This run uses the IHP SG13G2 PDK with a modified .lib file. The gates' delay, capacitance and power values were changed, so the results differ from those of the original IHP SG13G2. The other PDK files (.lef, .gds, wire RC) are unchanged.

==> src/rtl/game_pkg.sv <==
// Shared widths and the round FSM encoding for the tank score keeper.
package game_pkg;

    localparam int unsigned LIVES_W = 3;
    localparam int unsigned SCORE_W = 4;
    localparam int unsigned INVUL_W = 8;

    typedef enum logic [1:0] {
        S_IDLE,
        S_PLAY,
        S_OVER
    } score_st_t;

endpackage

==> src/rtl/tank_hit_unit.sv <==
// Per-tank hit edge detector, invulnerability frame counter and lives counter.
module tank_hit_unit
    import game_pkg::*;
#(
    parameter int unsigned LIVES        = 3,
    parameter int unsigned INVUL_FRAMES = 60
) (
    input  logic               clk,
    input  logic               reset,
    input  logic               clear,
    input  logic               play_ok,
    input  logic               freeze,
    input  logic               sof,
    input  logic               hit,
    output logic               hit_accepted_c,
    output logic [LIVES_W-1:0] lives,
    output logic               invul,
    output logic               lives_zero_c
);

    logic               hit_prev_q, hit_prev_d;
    logic [INVUL_W-1:0] invul_cnt_q, invul_cnt_d;
    logic [LIVES_W-1:0] lives_q, lives_d;
    logic               invul_q, invul_d;

    always_comb begin
        hit_prev_d     = hit;
        invul_cnt_d    = invul_cnt_q;
        lives_d        = lives_q;
        hit_accepted_c = hit && !hit_prev_q && play_ok && (invul_cnt_q == '0);

        // A fresh hit reloads the window; the frame decrement is dropped that cycle.
        if (hit_accepted_c) begin
            invul_cnt_d = INVUL_W'(INVUL_FRAMES);
            if (lives_q != '0) begin
                lives_d = lives_q - LIVES_W'(1);
            end
        end else if (sof && !freeze && (invul_cnt_q != '0)) begin
            invul_cnt_d = invul_cnt_q - INVUL_W'(1);
        end

        if (clear) begin
            hit_prev_d  = 1'b0;
            invul_cnt_d = '0;
            lives_d     = LIVES_W'(LIVES);
        end

        invul_d      = (invul_cnt_d != '0);
        lives_zero_c = (lives_d == '0);
    end

    always_ff @(posedge clk or posedge reset) begin
        if (reset) begin
            hit_prev_q  <= 1'b0;
            invul_cnt_q <= '0;
            lives_q     <= LIVES_W'(LIVES);
            invul_q     <= 1'b0;
        end else begin
            hit_prev_q  <= hit_prev_d;
            invul_cnt_q <= invul_cnt_d;
            lives_q     <= lives_d;
            invul_q     <= invul_d;
        end
    end

    assign lives = lives_q;
    assign invul = invul_q;

endmodule

==> src/rtl/tank_score_keeper.sv <==
// Round bookkeeping for two tanks: lives, cross-wired scores, sticky win/lose flags.
module tank_score_keeper
    import game_pkg::*;
#(
    parameter int unsigned LIVES        = 3,
    parameter int unsigned WIN_SCORE    = 5,
    parameter int unsigned INVUL_FRAMES = 60
) (
    input  logic               clk,
    input  logic               reset,
    input  logic               startOfFrame,
    input  logic               runEn,
    input  logic               clearScores,
    input  logic               tank1Hit,
    input  logic               tank2Hit,
    output logic [SCORE_W-1:0] tank1Score,
    output logic [SCORE_W-1:0] tank2Score,
    output logic [LIVES_W-1:0] tank1Lives,
    output logic [LIVES_W-1:0] tank2Lives,
    output logic               tank1Invul,
    output logic               tank2Invul,
    output logic               tank1Win,
    output logic               tank2Win,
    output logic               tank1Lose,
    output logic               tank2Lose
);

    score_st_t          state_q, state_d;
    logic [SCORE_W-1:0] score1_q, score1_d, score2_q, score2_d;
    logic               win1_q, win1_d, win2_q, win2_d;
    logic               lose1_q, lose1_d, lose2_q, lose2_d;
    logic               acc1_c, acc2_c, zero1_c, zero2_c;
    logic               play_ok, freeze;

    // runEn gates hits directly so a hit during a map-change drop is never counted.
    assign play_ok = (state_q == S_PLAY) && runEn;
    assign freeze  = (state_q == S_OVER);

    tank_hit_unit #(.LIVES(LIVES), .INVUL_FRAMES(INVUL_FRAMES)) u_hit1 (
        .clk(clk), .reset(reset), .clear(clearScores), .play_ok(play_ok),
        .freeze(freeze), .sof(startOfFrame), .hit(tank1Hit),
        .hit_accepted_c(acc1_c), .lives(tank1Lives), .invul(tank1Invul),
        .lives_zero_c(zero1_c)
    );

    tank_hit_unit #(.LIVES(LIVES), .INVUL_FRAMES(INVUL_FRAMES)) u_hit2 (
        .clk(clk), .reset(reset), .clear(clearScores), .play_ok(play_ok),
        .freeze(freeze), .sof(startOfFrame), .hit(tank2Hit),
        .hit_accepted_c(acc2_c), .lives(tank2Lives), .invul(tank2Invul),
        .lives_zero_c(zero2_c)
    );

    always_comb begin
        state_d  = state_q;
        score1_d = score1_q;
        score2_d = score2_q;

        // A hit on one tank is a point for the other.
        if (acc2_c && (score1_q != SCORE_W'(WIN_SCORE))) begin
            score1_d = score1_q + SCORE_W'(1);
        end
        if (acc1_c && (score2_q != SCORE_W'(WIN_SCORE))) begin
            score2_d = score2_q + SCORE_W'(1);
        end

        win1_d  = win1_q  || (score1_d == SCORE_W'(WIN_SCORE));
        win2_d  = win2_q  || (score2_d == SCORE_W'(WIN_SCORE));
        lose1_d = lose1_q || zero1_c;
        lose2_d = lose2_q || zero2_c;

        case (state_q)
            S_IDLE: if (runEn) state_d = S_PLAY;
            S_PLAY: begin
                if (win1_d || win2_d || lose1_d || lose2_d) begin
                    state_d = S_OVER;
                end else if (!runEn) begin
                    state_d = S_IDLE;
                end
            end
            S_OVER:  state_d = S_OVER;
            default: state_d = S_IDLE;
        endcase

        if (clearScores) begin
            state_d  = S_IDLE;
            score1_d = '0;
            score2_d = '0;
            win1_d   = 1'b0;
            win2_d   = 1'b0;
            lose1_d  = 1'b0;
            lose2_d  = 1'b0;
        end
    end

    always_ff @(posedge clk or posedge reset) begin
        if (reset) begin
            state_q  <= S_IDLE;
            score1_q <= '0;
            score2_q <= '0;
            win1_q   <= 1'b0;
            win2_q   <= 1'b0;
            lose1_q  <= 1'b0;
            lose2_q  <= 1'b0;
        end else begin
            state_q  <= state_d;
            score1_q <= score1_d;
            score2_q <= score2_d;
            win1_q   <= win1_d;
            win2_q   <= win2_d;
            lose1_q  <= lose1_d;
            lose2_q  <= lose2_d;
        end
    end

    assign tank1Score = score1_q;
    assign tank2Score = score2_q;
    assign tank1Win   = win1_q;
    assign tank2Win   = win2_q;
    assign tank1Lose  = lose1_q;
    assign tank2Lose  = lose2_q;

endmodule

==> config.mk <==
export PLATFORM = ihp-sg13g2
export DESIGN_NAME = tank_score_keeper
export DESIGN_NICKNAME = d
export VERILOG_FILES = /design/src/rtl/game_pkg.sv /design/src/rtl/tank_hit_unit.sv /design/src/rtl/tank_score_keeper.sv
export SDC_FILE = /design/constraint.sdc
export NUM_CORES = 1
export LEC_CHECK = 0
export BUFFER_PORTS_ARGS = -buffer_cell sg13g2_buf_4
export CAP_MARGIN = 20
export CORE_MARGIN = 20
export CORE_UTILIZATION = 23
export DETAILED_ROUTE_END_ITERATION = 7
export HOLD_SLACK_MARGIN = 0.12
export LIB_FILES = /design/modified/sg13g2_stdcell_typ_1p20V_25C.lib
export REMOVE_ABC_BUFFERS = 1
export SETUP_SLACK_MARGIN = 0.05
export SLEW_MARGIN = 5
export SYNTH_ARGS = -nofsm -noshare
export SYNTH_HDL_FRONTEND = slang
export SYNTH_SLANG_ARGS = --single-unit
==> constraint.sdc <==
create_clock -name clk -period 1.68 [get_ports clk]
set_input_delay 0.084 -clock clk [delete_from_list [all_inputs] [get_ports clk]]
set_output_delay 0.084 -clock clk [all_outputs]
set_load 0.01 [all_outputs]
==> ihp-sg13g2_excerpts/config.mk <==
# Excerpt of ihp-sg13g2/config.mk
# A value set with ?= is a default, which the design's own settings replace.
export DONT_USE_CELLS += \
sg13g2_lgcp_1 \
sg13g2_sighold \
sg13g2_slgcp_1 \
sg13g2_dfrbp_2
export IO_PLACER_V ?= Metal2
export IO_PLACER_H ?= Metal3
export MIN_ROUTING_LAYER    ?= Metal2
export MAX_ROUTING_LAYER    ?= Metal5
==> ihp-sg13g2_excerpts/tech.lef <==
# Excerpt of ihp-sg13g2/lef/sg13g2_tech.lef
LAYER Metal2
  TYPE ROUTING ;
  DIRECTION VERTICAL ;
  PITCH 0.48 ;
  WIDTH 0.20 ;
END Metal2
LAYER Metal3
  TYPE ROUTING ;
  DIRECTION HORIZONTAL ;
  PITCH 0.42 ;
  WIDTH 0.20 ;
END Metal3
LAYER Metal4
  TYPE ROUTING ;
  DIRECTION VERTICAL ;
  PITCH 0.48 ;
  WIDTH 0.20 ;
END Metal4
LAYER Metal5
  TYPE ROUTING ;
  DIRECTION HORIZONTAL ;
  PITCH 0.42 ;
  WIDTH 0.20 ;
END Metal5
# Excerpt of ihp-sg13g2/lef/sg13g2_stdcell.lef
SITE CoreSite
  CLASS CORE ;
  SIZE 0.48 BY 3.78 ;
END CoreSite
==> ihp-sg13g2_excerpts/setRC.tcl <==
# Excerpt of ihp-sg13g2/setRC.tcl
# Resistance in kohm and capacitance in pF, per um of wire. Final timing uses extracted values instead.
set_layer_rc -layer Metal2 -resistance 2.53519E-03 -capacitance 1.69121E-04
set_layer_rc -layer Metal3 -resistance 1.54329E-03 -capacitance 1.82832E-04
set_layer_rc -layer Metal4 -resistance 6.31424E-04 -capacitance 1.66454E-04
set_layer_rc -layer Metal5 -resistance 6.84051E-04 -capacitance 8.57431E-05
set_wire_rc -signal -resistance 2.07259E-03 -capacitance 1.73072E-04
set_wire_rc -clock -resistance 2.48603E-03 -capacitance 1.44812E-04
==> ihp-sg13g2_excerpts/modified/cells.lib <==
/* modified .lib: these are not the original PDK's values */
/* An excerpt, not the whole library; the values are the modified ones that the flow read. Cells:
   for some kinds of gate, the type with the most instances after synthesis. Some cells of the worst
   setup path after synthesis are included. Some of that path's arcs have their delay table, with
   only the index points near the path's slews and loads. Of an arc's conditions, only those that
   set its delay on the path are kept. The other tables are samples, cut to their first index
   points. Other cells, attributes and tables are omitted. */
/* /design/modified/sg13g2_stdcell_typ_1p20V_25C.lib (modified) */
library (sg13g2_stdcell_typ_1p20V_25C) {
  delay_model : table_lookup;
  capacitive_load_unit (1,pf);
  leakage_power_unit : "1pW";
  time_unit : "1ns";
  voltage_unit : "1V";
  nom_voltage : 1.2;
  power_lut_template (POWER_7x7ds1) {
    variable_1 : input_transition_time;
    variable_2 : total_output_net_capacitance;
  }
  lu_table_template (TIMING_DELAY_7x7ds1) {
    variable_1 : input_net_transition;
    variable_2 : total_output_net_capacitance;
  }
  power_lut_template (passive_POWER_7x1ds1) {
    variable_1 : input_transition_time;
  }
  cell (sg13g2_a21oi_1) {
    area : 9.072;
    cell_leakage_power : 143.096;
    pin (Y) {
      direction : "output";
      function : "!((A1*A2)+B1)";
      max_capacitance : 0.3;
      timing () {
        related_pin : "A1";
        timing_sense : negative_unate;
        timing_type : combinational;
        cell_rise (TIMING_DELAY_7x7ds1) {
          index_1 ("0.0186, 0.0966, 0.174");
          index_2 ("0.001, 0.0234, 0.039");
          values ( \
            "0.0520703, 0.19836, 0.298297", \
            "0.0806391, 0.23439, 0.334797", \
            "0.0962776, 0.264682, 0.366367" \
          );
        }
      }
    }
    pin (A1) {
      direction : "input";
      capacitance : 0.00274267;
    }
    pin (A2) {
      direction : "input";
      capacitance : 0.00277504;
    }
    pin (B1) {
      direction : "input";
      capacitance : 0.00261924;
    }
  }
  cell (sg13g2_and2_1) {
    area : 9.072;
    cell_leakage_power : 90.8226;
    pin (X) {
      direction : "output";
      function : "(A*B)";
      max_capacitance : 0.3;
      timing () {
        related_pin : "A";
        timing_sense : positive_unate;
        timing_type : combinational;
        cell_rise (TIMING_DELAY_7x7ds1) {
          index_1 ("0.0186, 0.0966, 0.174");
          index_2 ("0.001, 0.0234, 0.039");
          values ( \
            "0.0981203, 0.199921, 0.264602", \
            "0.145761, 0.249003, 0.313571", \
            "0.177024, 0.281489, 0.346391" \
          );
        }
      }
    }
    pin (A) {
      direction : "input";
      capacitance : 0.00236458;
    }
    pin (B) {
      direction : "input";
      capacitance : 0.00235859;
    }
  }
  cell (sg13g2_buf_1) {
    area : 7.2576;
    cell_leakage_power : 130.174;
    pin (X) {
      direction : "output";
      function : "A";
      max_capacitance : 0.3;
      timing () {
        related_pin : "A";
        timing_sense : positive_unate;
        timing_type : combinational;
        cell_rise (TIMING_DELAY_7x7ds1) {
          index_1 ("0.0186, 0.0966, 0.174");
          index_2 ("0.001, 0.0234, 0.039");
          values ( \
            "0.0641142, 0.148756, 0.204969", \
            "0.107037, 0.192504, 0.248809", \
            "0.133887, 0.220305, 0.276502" \
          );
        }
      }
    }
    pin (A) {
      direction : "input";
      capacitance : 0.00162964;
    }
  }
  cell (sg13g2_dfrbpq_1) {
    area : 48.9888;
    cell_leakage_power : 704.512;
    pin (Q) {
      direction : "output";
      function : "IQ";
      max_capacitance : 0.3;
      timing () {
        related_pin : "CLK";
        timing_sense : non_unate;
        timing_type : rising_edge;
        cell_fall (TIMING_DELAY_7x7ds1) {
          index_1 ("0.0186, 0.0966, 0.174");
          index_2 ("0.001, 0.0234, 0.039");
          values ( \
            "0.246856, 0.334589, 0.38997", \
            "0.30703, 0.394965, 0.450565", \
            "0.347483, 0.435371, 0.49091" \
          );
        }
      }
    }
    pin (CLK) {
      direction : "input";
      capacitance : 0.00221574;
      internal_power () {
        rise_power (passive_POWER_7x1ds1) {
          index_1 ("0.0186, 0.0966, 0.174");
          values ( \
            "0.0152446, 0.0147115, 0.0147479" \
          );
        }
      }
    }
    pin (D) {
      direction : "input";
      capacitance : 0.0011357;
    }
    pin (RESET_B) {
      direction : "input";
      capacitance : 0.00406933;
    }
    ff (IQ,IQN) {
      clear : "RESET_B'";
      clocked_on : "CLK";
      next_state : "D";
    }
  }
  cell (sg13g2_inv_1) {
    area : 5.4432;
    cell_leakage_power : 71.8236;
    pin (Y) {
      direction : "output";
      function : "!(A)";
      max_capacitance : 0.3;
      timing () {
        related_pin : "A";
        timing_sense : negative_unate;
        timing_type : combinational;
        cell_rise (TIMING_DELAY_7x7ds1) {
          index_1 ("0.0186, 0.0966, 0.174");
          index_2 ("0.001, 0.0234");
          values ( \
            "0.0287906, 0.118856", \
            "0.0557668, 0.178331", \
            "0.069243, 0.225442" \
          );
        }
      }
    }
    pin (A) {
      direction : "input";
      capacitance : 0.00275275;
    }
  }
  cell (sg13g2_mux2_1) {
    area : 18.144;
    cell_leakage_power : 187.218;
    pin (X) {
      direction : "output";
      function : "(!S*A0)+(S*A1)";
      max_capacitance : 0.3;
      timing () {
        related_pin : "A0";
        timing_sense : positive_unate;
        timing_type : combinational;
        cell_rise (TIMING_DELAY_7x7ds1) {
          index_1 ("0.0186, 0.0966");
          index_2 ("0.001, 0.0234");
          values ( \
            "0.0785401, 0.148746", \
            "0.113845, 0.184382" \
          );
        }
      }
    }
    pin (A0) {
      direction : "input";
      capacitance : 0.00247469;
    }
    pin (A1) {
      direction : "input";
      capacitance : 0.0025673;
    }
    pin (S) {
      direction : "input";
      capacitance : 0.00449478;
    }
  }
  cell (sg13g2_nand3_1) {
    area : 9.072;
    cell_leakage_power : 86.313;
    pin (Y) {
      direction : "output";
      function : "!(A*B*C)";
      max_capacitance : 0.3;
      timing () {
        related_pin : "C";
        timing_sense : negative_unate;
        timing_type : combinational;
        cell_fall (TIMING_DELAY_7x7ds1) {
          index_1 ("0.174, 0.3294");
          index_2 ("0.001, 0.0234");
          values ( \
            "0.11687, 0.292714", \
            "0.144201, 0.345652" \
          );
        }
      }
    }
    pin (A) {
      direction : "input";
      capacitance : 0.00224622;
    }
    pin (B) {
      direction : "input";
      capacitance : 0.0023474;
    }
    pin (C) {
      direction : "input";
      capacitance : 0.00232375;
    }
  }
  cell (sg13g2_nor2_1) {
    area : 7.2576;
    cell_leakage_power : 82.0943;
    pin (Y) {
      direction : "output";
      function : "!(A+B)";
      max_capacitance : 0.3;
      timing () {
        related_pin : "B";
        timing_sense : negative_unate;
        timing_type : combinational;
        cell_rise (TIMING_DELAY_7x7ds1) {
          index_1 ("0.0186, 0.0966");
          index_2 ("0.001, 0.0234");
          values ( \
            "0.0414691, 0.196424", \
            "0.0682324, 0.23773" \
          );
        }
      }
      internal_power () {
        related_pin : "B";
        rise_power (POWER_7x7ds1) {
          index_1 ("0.0186, 0.0966, 0.174");
          index_2 ("0.001, 0.0234, 0.039");
          values ( \
            "0.00169615, 0.0020134, 0.00201531", \
            "0.00163281, 0.00182107, 0.00184804", \
            "0.00174982, 0.00180427, 0.00181873" \
          );
        }
      }
    }
    pin (A) {
      direction : "input";
      capacitance : 0.00285824;
    }
    pin (B) {
      direction : "input";
      capacitance : 0.00274392;
    }
  }
  cell (sg13g2_o21ai_1) {
    area : 9.072;
    cell_leakage_power : 173.497;
    pin (Y) {
      direction : "output";
      function : "!((A1+A2)*B1)";
      max_capacitance : 0.3;
      timing () {
        related_pin : "A1";
        timing_sense : negative_unate;
        timing_type : combinational;
        cell_rise (TIMING_DELAY_7x7ds1) {
          index_1 ("0.0186, 0.0966");
          index_2 ("0.001, 0.0234, 0.039");
          values ( \
            "0.0748625, 0.250462, 0.370702", \
            "0.10679, 0.286756, 0.407313" \
          );
        }
      }
      internal_power () {
        related_pin : "B1";
        rise_power (POWER_7x7ds1) {
          index_1 ("0.0186, 0.0966, 0.174");
          index_2 ("0.001, 0.0234, 0.039");
          values ( \
            "0.00255469, 0.00332939, 0.00331789", \
            "0.00232333, 0.00297335, 0.00303214", \
            "0.00254701, 0.00275514, 0.00296083" \
          );
        }
      }
    }
    pin (A1) {
      direction : "input";
      capacitance : 0.00316926;
    }
    pin (A2) {
      direction : "input";
      capacitance : 0.00314016;
    }
    pin (B1) {
      direction : "input";
      capacitance : 0.00301705;
    }
  }
  cell (sg13g2_or2_1) {
    area : 9.072;
    pin (X) {
      direction : "output";
      function : "(A+B)";
      max_capacitance : 0.3;
      timing () {
        related_pin : "B";
        timing_sense : positive_unate;
        timing_type : combinational;
        cell_fall (TIMING_DELAY_7x7ds1) {
          index_1 ("0.0966, 0.174");
          index_2 ("0.001, 0.0234");
          values ( \
            "0.132134, 0.205656", \
            "0.157522, 0.23274" \
          );
        }
      }
    }
    pin (A) {
      direction : "input";
      capacitance : 0.00192563;
    }
    pin (B) {
      direction : "input";
      capacitance : 0.00179175;
    }
  }
  cell (sg13g2_or4_1) {
    area : 14.5152;
    cell_leakage_power : 122.868;
    pin (X) {
      direction : "output";
      function : "(A+B+C+D)";
      max_capacitance : 0.3;
    }
    pin (A) {
      direction : "input";
      capacitance : 0.00201852;
    }
    pin (B) {
      direction : "input";
      capacitance : 0.00194778;
    }
    pin (C) {
      direction : "input";
      capacitance : 0.00192222;
    }
    pin (D) {
      direction : "input";
      capacitance : 0.00185819;
    }
  }
  cell (sg13g2_xnor2_1) {
    area : 14.5152;
    cell_leakage_power : 214.244;
    pin (Y) {
      direction : "output";
      function : "!(A^B)";
      max_capacitance : 0.3;
    }
    pin (A) {
      direction : "input";
      capacitance : 0.00517205;
    }
    pin (B) {
      direction : "input";
      capacitance : 0.00468125;
    }
  }
  cell (sg13g2_xor2_1) {
    area : 14.5152;
    pin (X) {
      direction : "output";
      function : "(A^B)";
      max_capacitance : 0.3;
      timing () {
        related_pin : "B";
        timing_sense : positive_unate;
        timing_type : combinational;
        when : "!A";
        cell_fall (TIMING_DELAY_7x7ds1) {
          index_1 ("0.0186, 0.0966, 0.174");
          index_2 ("0.001, 0.0234");
          values ( \
            "0.117399, 0.20572", \
            "0.162658, 0.253074", \
            "0.193478, 0.286169" \
          );
        }
      }
    }
    pin (A) {
      direction : "input";
      capacitance : 0.00528565;
    }
    pin (B) {
      direction : "input";
      capacitance : 0.00472476;
    }
  }
}
The following results are with the modified .lib, not the original.
# Word-level counts from Yosys, hierarchy flattened
# Index checks and enable logic that the tools add are counted.
[classes]
n_reduce_logical = 34
mux = 27
add_sub_neg = 6
n_eq_ne = 8
[ops]
columns = ["operator", "count"]
rows = [
  ["$mux W8", 6],
  ["$reduce_bool A8 Y1", 4],
  ["$mux W3", 6],
  ["$logic_not A8 Y1", 2],
  ["$mux W4", 4],
  ["$sub A8 B1 Y8 const B", 2],
  ["$logic_and A1 B1 Y1", 12],
  ["$ne A4 B3 Y1 const B", 3],
  ["$add A4 B1 Y4 const B", 2],
  ["$eq A4 B3 Y1 const B", 2],
  ["$mux W2", 4],
  ["$logic_or A1 B1 Y1", 7],
  ["$logic_not A3 Y1", 2],
  ["$mux W1", 6],
  ["$pmux W2 S3", 1],
  ["$reduce_bool A3 Y1", 2],
  ["$sub A3 B1 Y3 const B", 2],
  ["$logic_not A1 Y1", 3],
  ["$ne A3 B3 Y1 const B", 1],
  ["$eq A2 B1 Y1 const B", 1],
  ["$eq A2 B2 Y1 const B", 1],
  ["$logic_not A2 Y1", 1],
  ["$reduce_and A2 Y1", 1],
]
[word_totals]
out_inout_bits = 20
regBits = 40
word_cells = 90

# Depth between registers and ports, before layout
[logic_depth]
ltp_word = 14
ltp_mapped = 7
mapped_depth_nobuf = 6

# Cells and area by module
# Synthesis repeated with hierarchy kept, for this count alone.
[unflattened]
hier_cells = 215
area_unflattened_um2 = 3630.6
[modules_own_cells]
columns = ["module", "cells_each", "area_per_inst_um2", "seq_area_each_um2", "n_inst"]
rows = [
  ["tank_hit_unit", 73, 1202.9, 636.9, 2],
  ["tank_score_keeper", 69, 1224.7, 685.8, 1],
]

# Worst setup path after synthesis
# Ideal clock, no wire load.
[synth_path]
path_kind = "reg-to-reg"
start = "reg u_hit2.invul_cnt_q[2]"
end = "reg score1_q[3] (netlist: tank1Score[3])"
setup_slack_ps = 64
path_buffers = 0
required_ps = 1481
period_less_slack_ps = 1616
arrival_ps = 1416
stages_incl_launch_ff = 7
setup_ps = 199
path_cell_list = "dfrbpq_1 > or4_1 > nor4_2 > nand3_1 > or2_1 > xor2_1 > nor2_1"
[synth_via]
elab_chain_cells = 5
[synth_rtl]
columns = ["item", "line", "text"]
rows = [
  ["start: declaration", "tank_hit_unit.sv:22", "logic [INVUL_W-1:0] invul_cnt_q, invul_cnt_d;"],
  ["start signal: assignment", "tank_hit_unit.sv:60", "invul_cnt_q <= invul_cnt_d;"],
  ["$logic_not A8 Y1", "tank_hit_unit.sv:30", "hit_accepted_c = hit && !hit_prev_q && play_ok && (invul_cnt_q == '0);"],
  ["$logic_and A1 B1 Y1", "tank_hit_unit.sv:30", ""],
  ["$logic_and A1 B1 Y1", "tank_score_keeper.sv:59", "if (acc2_c && (score1_q != SCORE_W'(WIN_SCORE))) begin"],
  ["$mux W4", "tank_score_keeper.sv:59", ""],
  ["$mux W4", "tank_score_keeper.sv:84", "if (clearScores) begin"],
  ["named net score1_d[3]", "tank_score_keeper.sv:29", "logic [SCORE_W-1:0] score1_q, score1_d, score2_q, score2_d;"],
  ["end signal: assignment", "tank_score_keeper.sv:106", "score1_q <= score1_d;"],
  ["end: declaration", "tank_score_keeper.sv:29", ""],
]
# The timed path passes the listed nets, and every way through them passes these cells.
# A chain may end at the register's enable or synchronous reset.

# Worst setup path after layout
[layout_path]
start = "reg u_hit1.invul_cnt_q[2]"
end = "reg u_hit1.lives_q[1] (netlist: u_hit1.lives[1])"
[layout_via]
elab_chain_cells = 4
[layout_rtl]
columns = ["item", "line", "text"]
rows = [
  ["start: declaration", "tank_hit_unit.sv:22", ""],
  ["start signal: assignment", "tank_hit_unit.sv:60", ""],
  ["$logic_not A8 Y1", "tank_hit_unit.sv:30", ""],
  ["$logic_and A1 B1 Y1", "tank_hit_unit.sv:30", ""],
  ["$mux W3", "tank_hit_unit.sv:33", "if (hit_accepted_c) begin"],
  ["$mux W3", "tank_hit_unit.sv:42", "if (clear) begin"],
  ["end signal: assignment", "tank_hit_unit.sv:56", "lives_q <= LIVES_W'(LIVES);"],
  ["end signal: assignment", "tank_hit_unit.sv:61", "lives_q <= lives_d;"],
  ["end: declaration", "tank_hit_unit.sv:23", "logic [LIVES_W-1:0] lives_q, lives_d;"],
]
# Every way passes these cells.

# Cells and area after synthesis, for the excerpt's cell types
[synth_cells_by_type]
columns = ["cell_type", "count", "area_um2"]
rows = [
  ["dfrbpq_1", 40, 1959.6],
  ["nor2_1", 33, 239.5],
  ["o21ai_1", 28, 254.0],
  ["a21oi_1", 15, 136.1],
  ["inv_1", 15, 81.6],
  ["nand3_1", 10, 90.7],
  ["and2_1", 9, 81.6],
  ["or4_1", 6, 87.1],
  ["or2_1", 6, 54.4],
  ["buf_1", 5, 36.3],
  ["xnor2_1", 3, 43.5],
  ["xor2_1", 2, 29.0],
  ["mux2_1", 1, 18.1],
  ["other types (13)", 56, 562.5],
  ["total", 229, 3674.2],
]

# Cell delays on the worst setup path before layout
# Ideal clock, no wire load.
[synth_launch]
path_kind = "reg-to-reg"
launch_clk_at_ns = 0.0000
[synth_arcs]
columns = ["cell_type", "pins", "edges", "input_slew_ns", "fanout", "output_load_pF", "arc_delay_ns", "t_out_ns"]
rows = [
  ["dfrbpq_1", "CLK to Q", "rise to fall", 0.0000, 6, 0.0166, 0.2936, 0.2936],
  ["or4_1", "A to X", "fall to fall", 0.0948, 3, 0.0113, 0.2820, 0.5757],
  ["nor4_2", "C to Y", "fall to rise", 0.0767, 9, 0.0253, 0.2997, 0.8754],
  ["nand3_1", "C to Y", "rise to fall", 0.3181, 2, 0.0064, 0.1904, 1.0658],
  ["or2_1", "B to X", "fall to fall", 0.1212, 1, 0.0046, 0.1523, 1.2181],
  ["xor2_1", "B to X", "fall to fall", 0.0392, 1, 0.0027, 0.1360, 1.3541],
  ["nor2_1", "B to Y", "fall to rise", 0.0759, 1, 0.0011, 0.0621, 1.4162],
]
[synth_path_end]
arrival_ns = 1.4162
required_ns = 1.4806
setup_slack_ns = 0.0645

The following results are with the modified .lib, not the original.
==> PnR_summary.wiki <==
{| class="wikitable"
! Metric !! Value
|-
| Pin count of the biggest net entering global routing || 9
|-
| Final WL || 7370 µm
|-
| Combinational group share of total power || 0.238
|-
| Worst slack after detailed placement || -155 ps
|-
| Area of combinational cells with multiple inputs || 1660 µm²
|-
| Ports || 27
|-
| RR Startpoint || u_hit1.invul_cnt_q[2]
|-
| Switch share || 0.192
|-
| Tap cells || 0
|-
| Net count reported at finish || 323
|-
| Max stage delay on crit path || 290 ps
|-
| Yosys cell types || 26
|-
| Most common cell after layout, fill and taps aside || buf_1
|-
| Final global-route overflow total || 0
|-
| Share of power burned in the clock network || 0.124
|-
| Number of cells on the worst hold path || 4
|-
| Initial detailed-routing violation count || just over 70
|-
| Count of buffers inserted at the top-level ports || 26
|-
| CTS buffer count || 9
|-
| Clk pin slew, worst setup/hold paths || 50 ps
|-
| Final design instance area without fill || 4700 µm²
|-
| Clock tree from TritonCTS || done
|-
| Horizontal die dimension || about 170 µm
|-
| Worst min path class || input port to flip-flop
|-
| Number of max-fanout violations in the final report || 0
|-
| Placed wire-length estimate after detailed placement || 5370 µm
|-
| Share of the synthesized area in the top cell type || 0.533
|-
| Run status || finished clean
|-
| Pins Over Slew Limit || 0
|-
| Register bit count reported by yosys || 40
|-
| GRT Total Usage || 0.0354
|-
| Number of fill cells in the layout || between 1000 and 1500
|-
| Mapped Avg Cell Area || 16.0 µm²
|-
| Relative slew margins || 0.896
|-
| Floorplan Core Area || 15200 µm²
|-
| Buffer and inverter count on the worst path || 1
|-
| Max IR drop VDD || 6.74 mV
|-
| Req. time, crit path || approximately 1800 ps
|-
| Vias per cell || 5.90
|-
| Critical path arrival || 1720 ps
|-
| Global-route wire length before repair || between 10000 and 15000 µm
|-
| Weighted congestion at the end of routability-driven global placement || 0.488
|-
| Net switching component of the power || 0.620 mW
|-
| Commonest cells after routing, fill and taps aside || buf_1, dfrbpq_1, buf_4
|-
| Number of non-filler instances in the completed layout || 314
|-
| Final ANT Viol Nets || 0
|-
| Launching element type of the critical path || flip-flop
|-
| Total number of H-tree levels || 3
|-
| Kind of cell adding the most delay to the critical path || simple AND/OR/NAND/NOR gates
|-
| Post-synthesis sequential area ratio || 0.533
|-
| Power Internal || around 2.6 mW
|-
| Full die area || about 28000 µm²
|-
| Average wire per cell in the routed design || 23.5 µm
|-
| # setup viols final || 0
|-
| Cells after DPL || 283
|-
| Cells after Synth || approximately 230
|-
| Worst Max-Slew Pin Slew || 262 ps
|-
| Worst setup path class || flip-flop to flip-flop
|-
| Period utilisation layout || 0.966
|-
| Worst Hold Slack || 143 ps
|-
| YS warnings || 1
|-
| Most used DFF post-synth || dfrbpq_1
|-
| R2R cell count || 7
|-
| Number of detailed-routing iterations run before antenna repair || 4
|-
| WHS Endpoint || tank2Lose
|-
| Die Height || 166 µm
|-
| Flip-flop and latch area || approximately 2000 µm²
|-
| Clock skew || about 7.4 ps
|-
| Sink Count || 40
|-
| Number of diodes || 0
|-
| Area leader, netlist || dfrbpq_1
|-
| Setup repair after global routing missed its margin || true
|-
| Post-layout minimum cycle time || 1620 ps
|-
| Number of antenna violations at the first check in global routing || 0
|-
| Fraction of power consumed by sequential logic || 0.638
|-
| Final hold vios || 0
|-
| Type of element capturing the critical path || flip-flop
|-
| Leading post-synthesis cells by cell area || dfrbpq_1, o21ai_1, nor2_1, a21oi_1, nand3_1
|-
| Layout area overhead || 28.0%
|-
| Design Power || 3.22 mW
|-
| Fraction of final layout cells sized beyond drive strength 1 || 0.185
|-
| Cell at the root of the clock tree || buf_4
|-
| Number of global-route vias before repair || 1875
|-
| Maximum fanout along the worst path || 4
|-
| Number of max-cap violations || 0
|-
| Area of the mapped netlist || approximately 3700 µm²
|-
| Worst path cell trace || or4_1 > nor4_2 > buf_1 > and2_1 > nand3_1 > o21ai_1 > nor2_1
|-
| Routed via count || 1853
|-
| Minimum setup slack in the final design || 57.9 ps
|-
| Number of standard-cell rows in the floorplan || 32
|-
| Ratio of total power to cell area || 686 nW/µm²
|-
| Static leakage || 500 nW
|-
| Number of remaining DRC errors || 0
|-
| Clock Tree Buf Depth || 2
|-
| Library cell contributing the largest single delay on the critical path || dfrbpq_1
|-
| FF-to-FF setup slack || 60 ps
|-
| Worst skew pair latency || between 200 and 300 ps
|-
| Initial cell density of the core || 0.242
|-
| Standard cell area after detailed placement || 4260 µm²
|-
| RR Endpoint || u_hit1.lives[1]
|-
| Maximum operating frequency || 616 MHz
|-
| Launch point of the worst hold path || clearScores
|}
==> worst min-delay path: stages <==
cell,delay [ps]
buf_4,110
nor2_1,60
a21oi_2,90
nor2_1,40
==> area by class of cell <==
type	count	share of cell area
Sequential cell	40	0.418
Multi-Input combinational cell	168	0.353
Inverter	15	0.0174
Clock buffer	9	0.0278
Timing Repair Buffer	82	0.184
==> cells in the mapped netlist (all sizes together), types with 2 or more instances <==
cell type / n
or2: 6
nand2b: 9
or3: 2
o21ai: 28
nand2: 9
nand3b: 3
xnor2: 3
dfrbpq: 40
nor4: 8
nand3: 10
inv: 15
nor2: 33
xor2: 2
nand4: 2
nor3: 10
or4: 6
a21oi: 15
nor2b: 9
and2: 9
buf: 6
==> timing repair <==
item	in CTS	in global routing
hold buffers	4	0
hold endpoints to repair	4	0
pin swaps	3	11
setup buffers	8	11
resized for setup	2	16
endpoints found under the setup margin	11	16
==> sequential cells by signal, summed over array words and instances (netlist names) <==
signal,count
tank1Score,4
tank1Lose,1
u_hit1.invul,1
tank2Lose,1
u_hit1.lives,3
u_hit2.hit_prev_q,1
u_hit1.invul_cnt_q,8
state_q,2
tank1Win,1
u_hit2.invul,1
tank2Win,1
tank2Score,4
u_hit2.invul_cnt_q,8
u_hit2.lives,3
u_hit1.hit_prev_q,1
==> metrics by stage <==
step / TNS [ps] / utilization
after floorplan: 0 / -
after global placement: -67.7 / 0.280
after detailed placement: -419 / 0.280
after CTS: 0 / 0.298
after global routing: -202 / 0.309
final: 0 / 0.309
==> cells by family (layout without fill, tap and decap cells) <==
| logic type | after synthesis | count (layout) | share of synthesized area |
|---|---|---|---|
| simple gates | 117 | 117 | 0.294 |
| compound gates | 45 | 45 | 0.114 |
| flops | 40 | 40 | 0.533 |
| buf+inv | 21 | 106 | 0.0346 |
| xor+xnor | 5 | 5 | 0.0198 |
| mux | 1 | 1 | 0.00494 |
==> worst max-delay path by stage <==
stage	slack (ps)	to	from	cells past startpoint
4_1_cts	30	tank2Score[3]	state_q[0]	7
6_report	60	u_hit1.lives[1]	u_hit1.invul_cnt_q[2]	7
3_5_place_dp	-150	tank2Score[3]	state_q[0]	6
2_1_floorplan	60	tank1Score[3]	u_hit2.invul_cnt_q[2]	6
3_3_place_gp	-40	tank2Score[3]	state_q[0]	6
5_1_grt	-60	tank2Score[3]	state_q[1]	8
==> power by group through the flow <==
stage	clock (mW)	combinational [mW]	sequential (mW)
detailed placement	0	0.668	2.08
global placement	0	0.671	2.08
global route	0.450	0.846	2.06
finish	0.399	0.769	2.06
floorplan	0	0.408	2.10
CTS	0.416	0.687	2.05
==> per-layer routing <==
layer / global-route usage / up-vias / wire length (µm)
Metal1: - / 993 / -
Metal2: 0.0820 / 816 / 3770
Metal3: 0.0616 / 44 / 3350
Metal4: 0 / 0 / 255
Metal5: 0 / - / 0
Power figures use the tool's default switching activity.
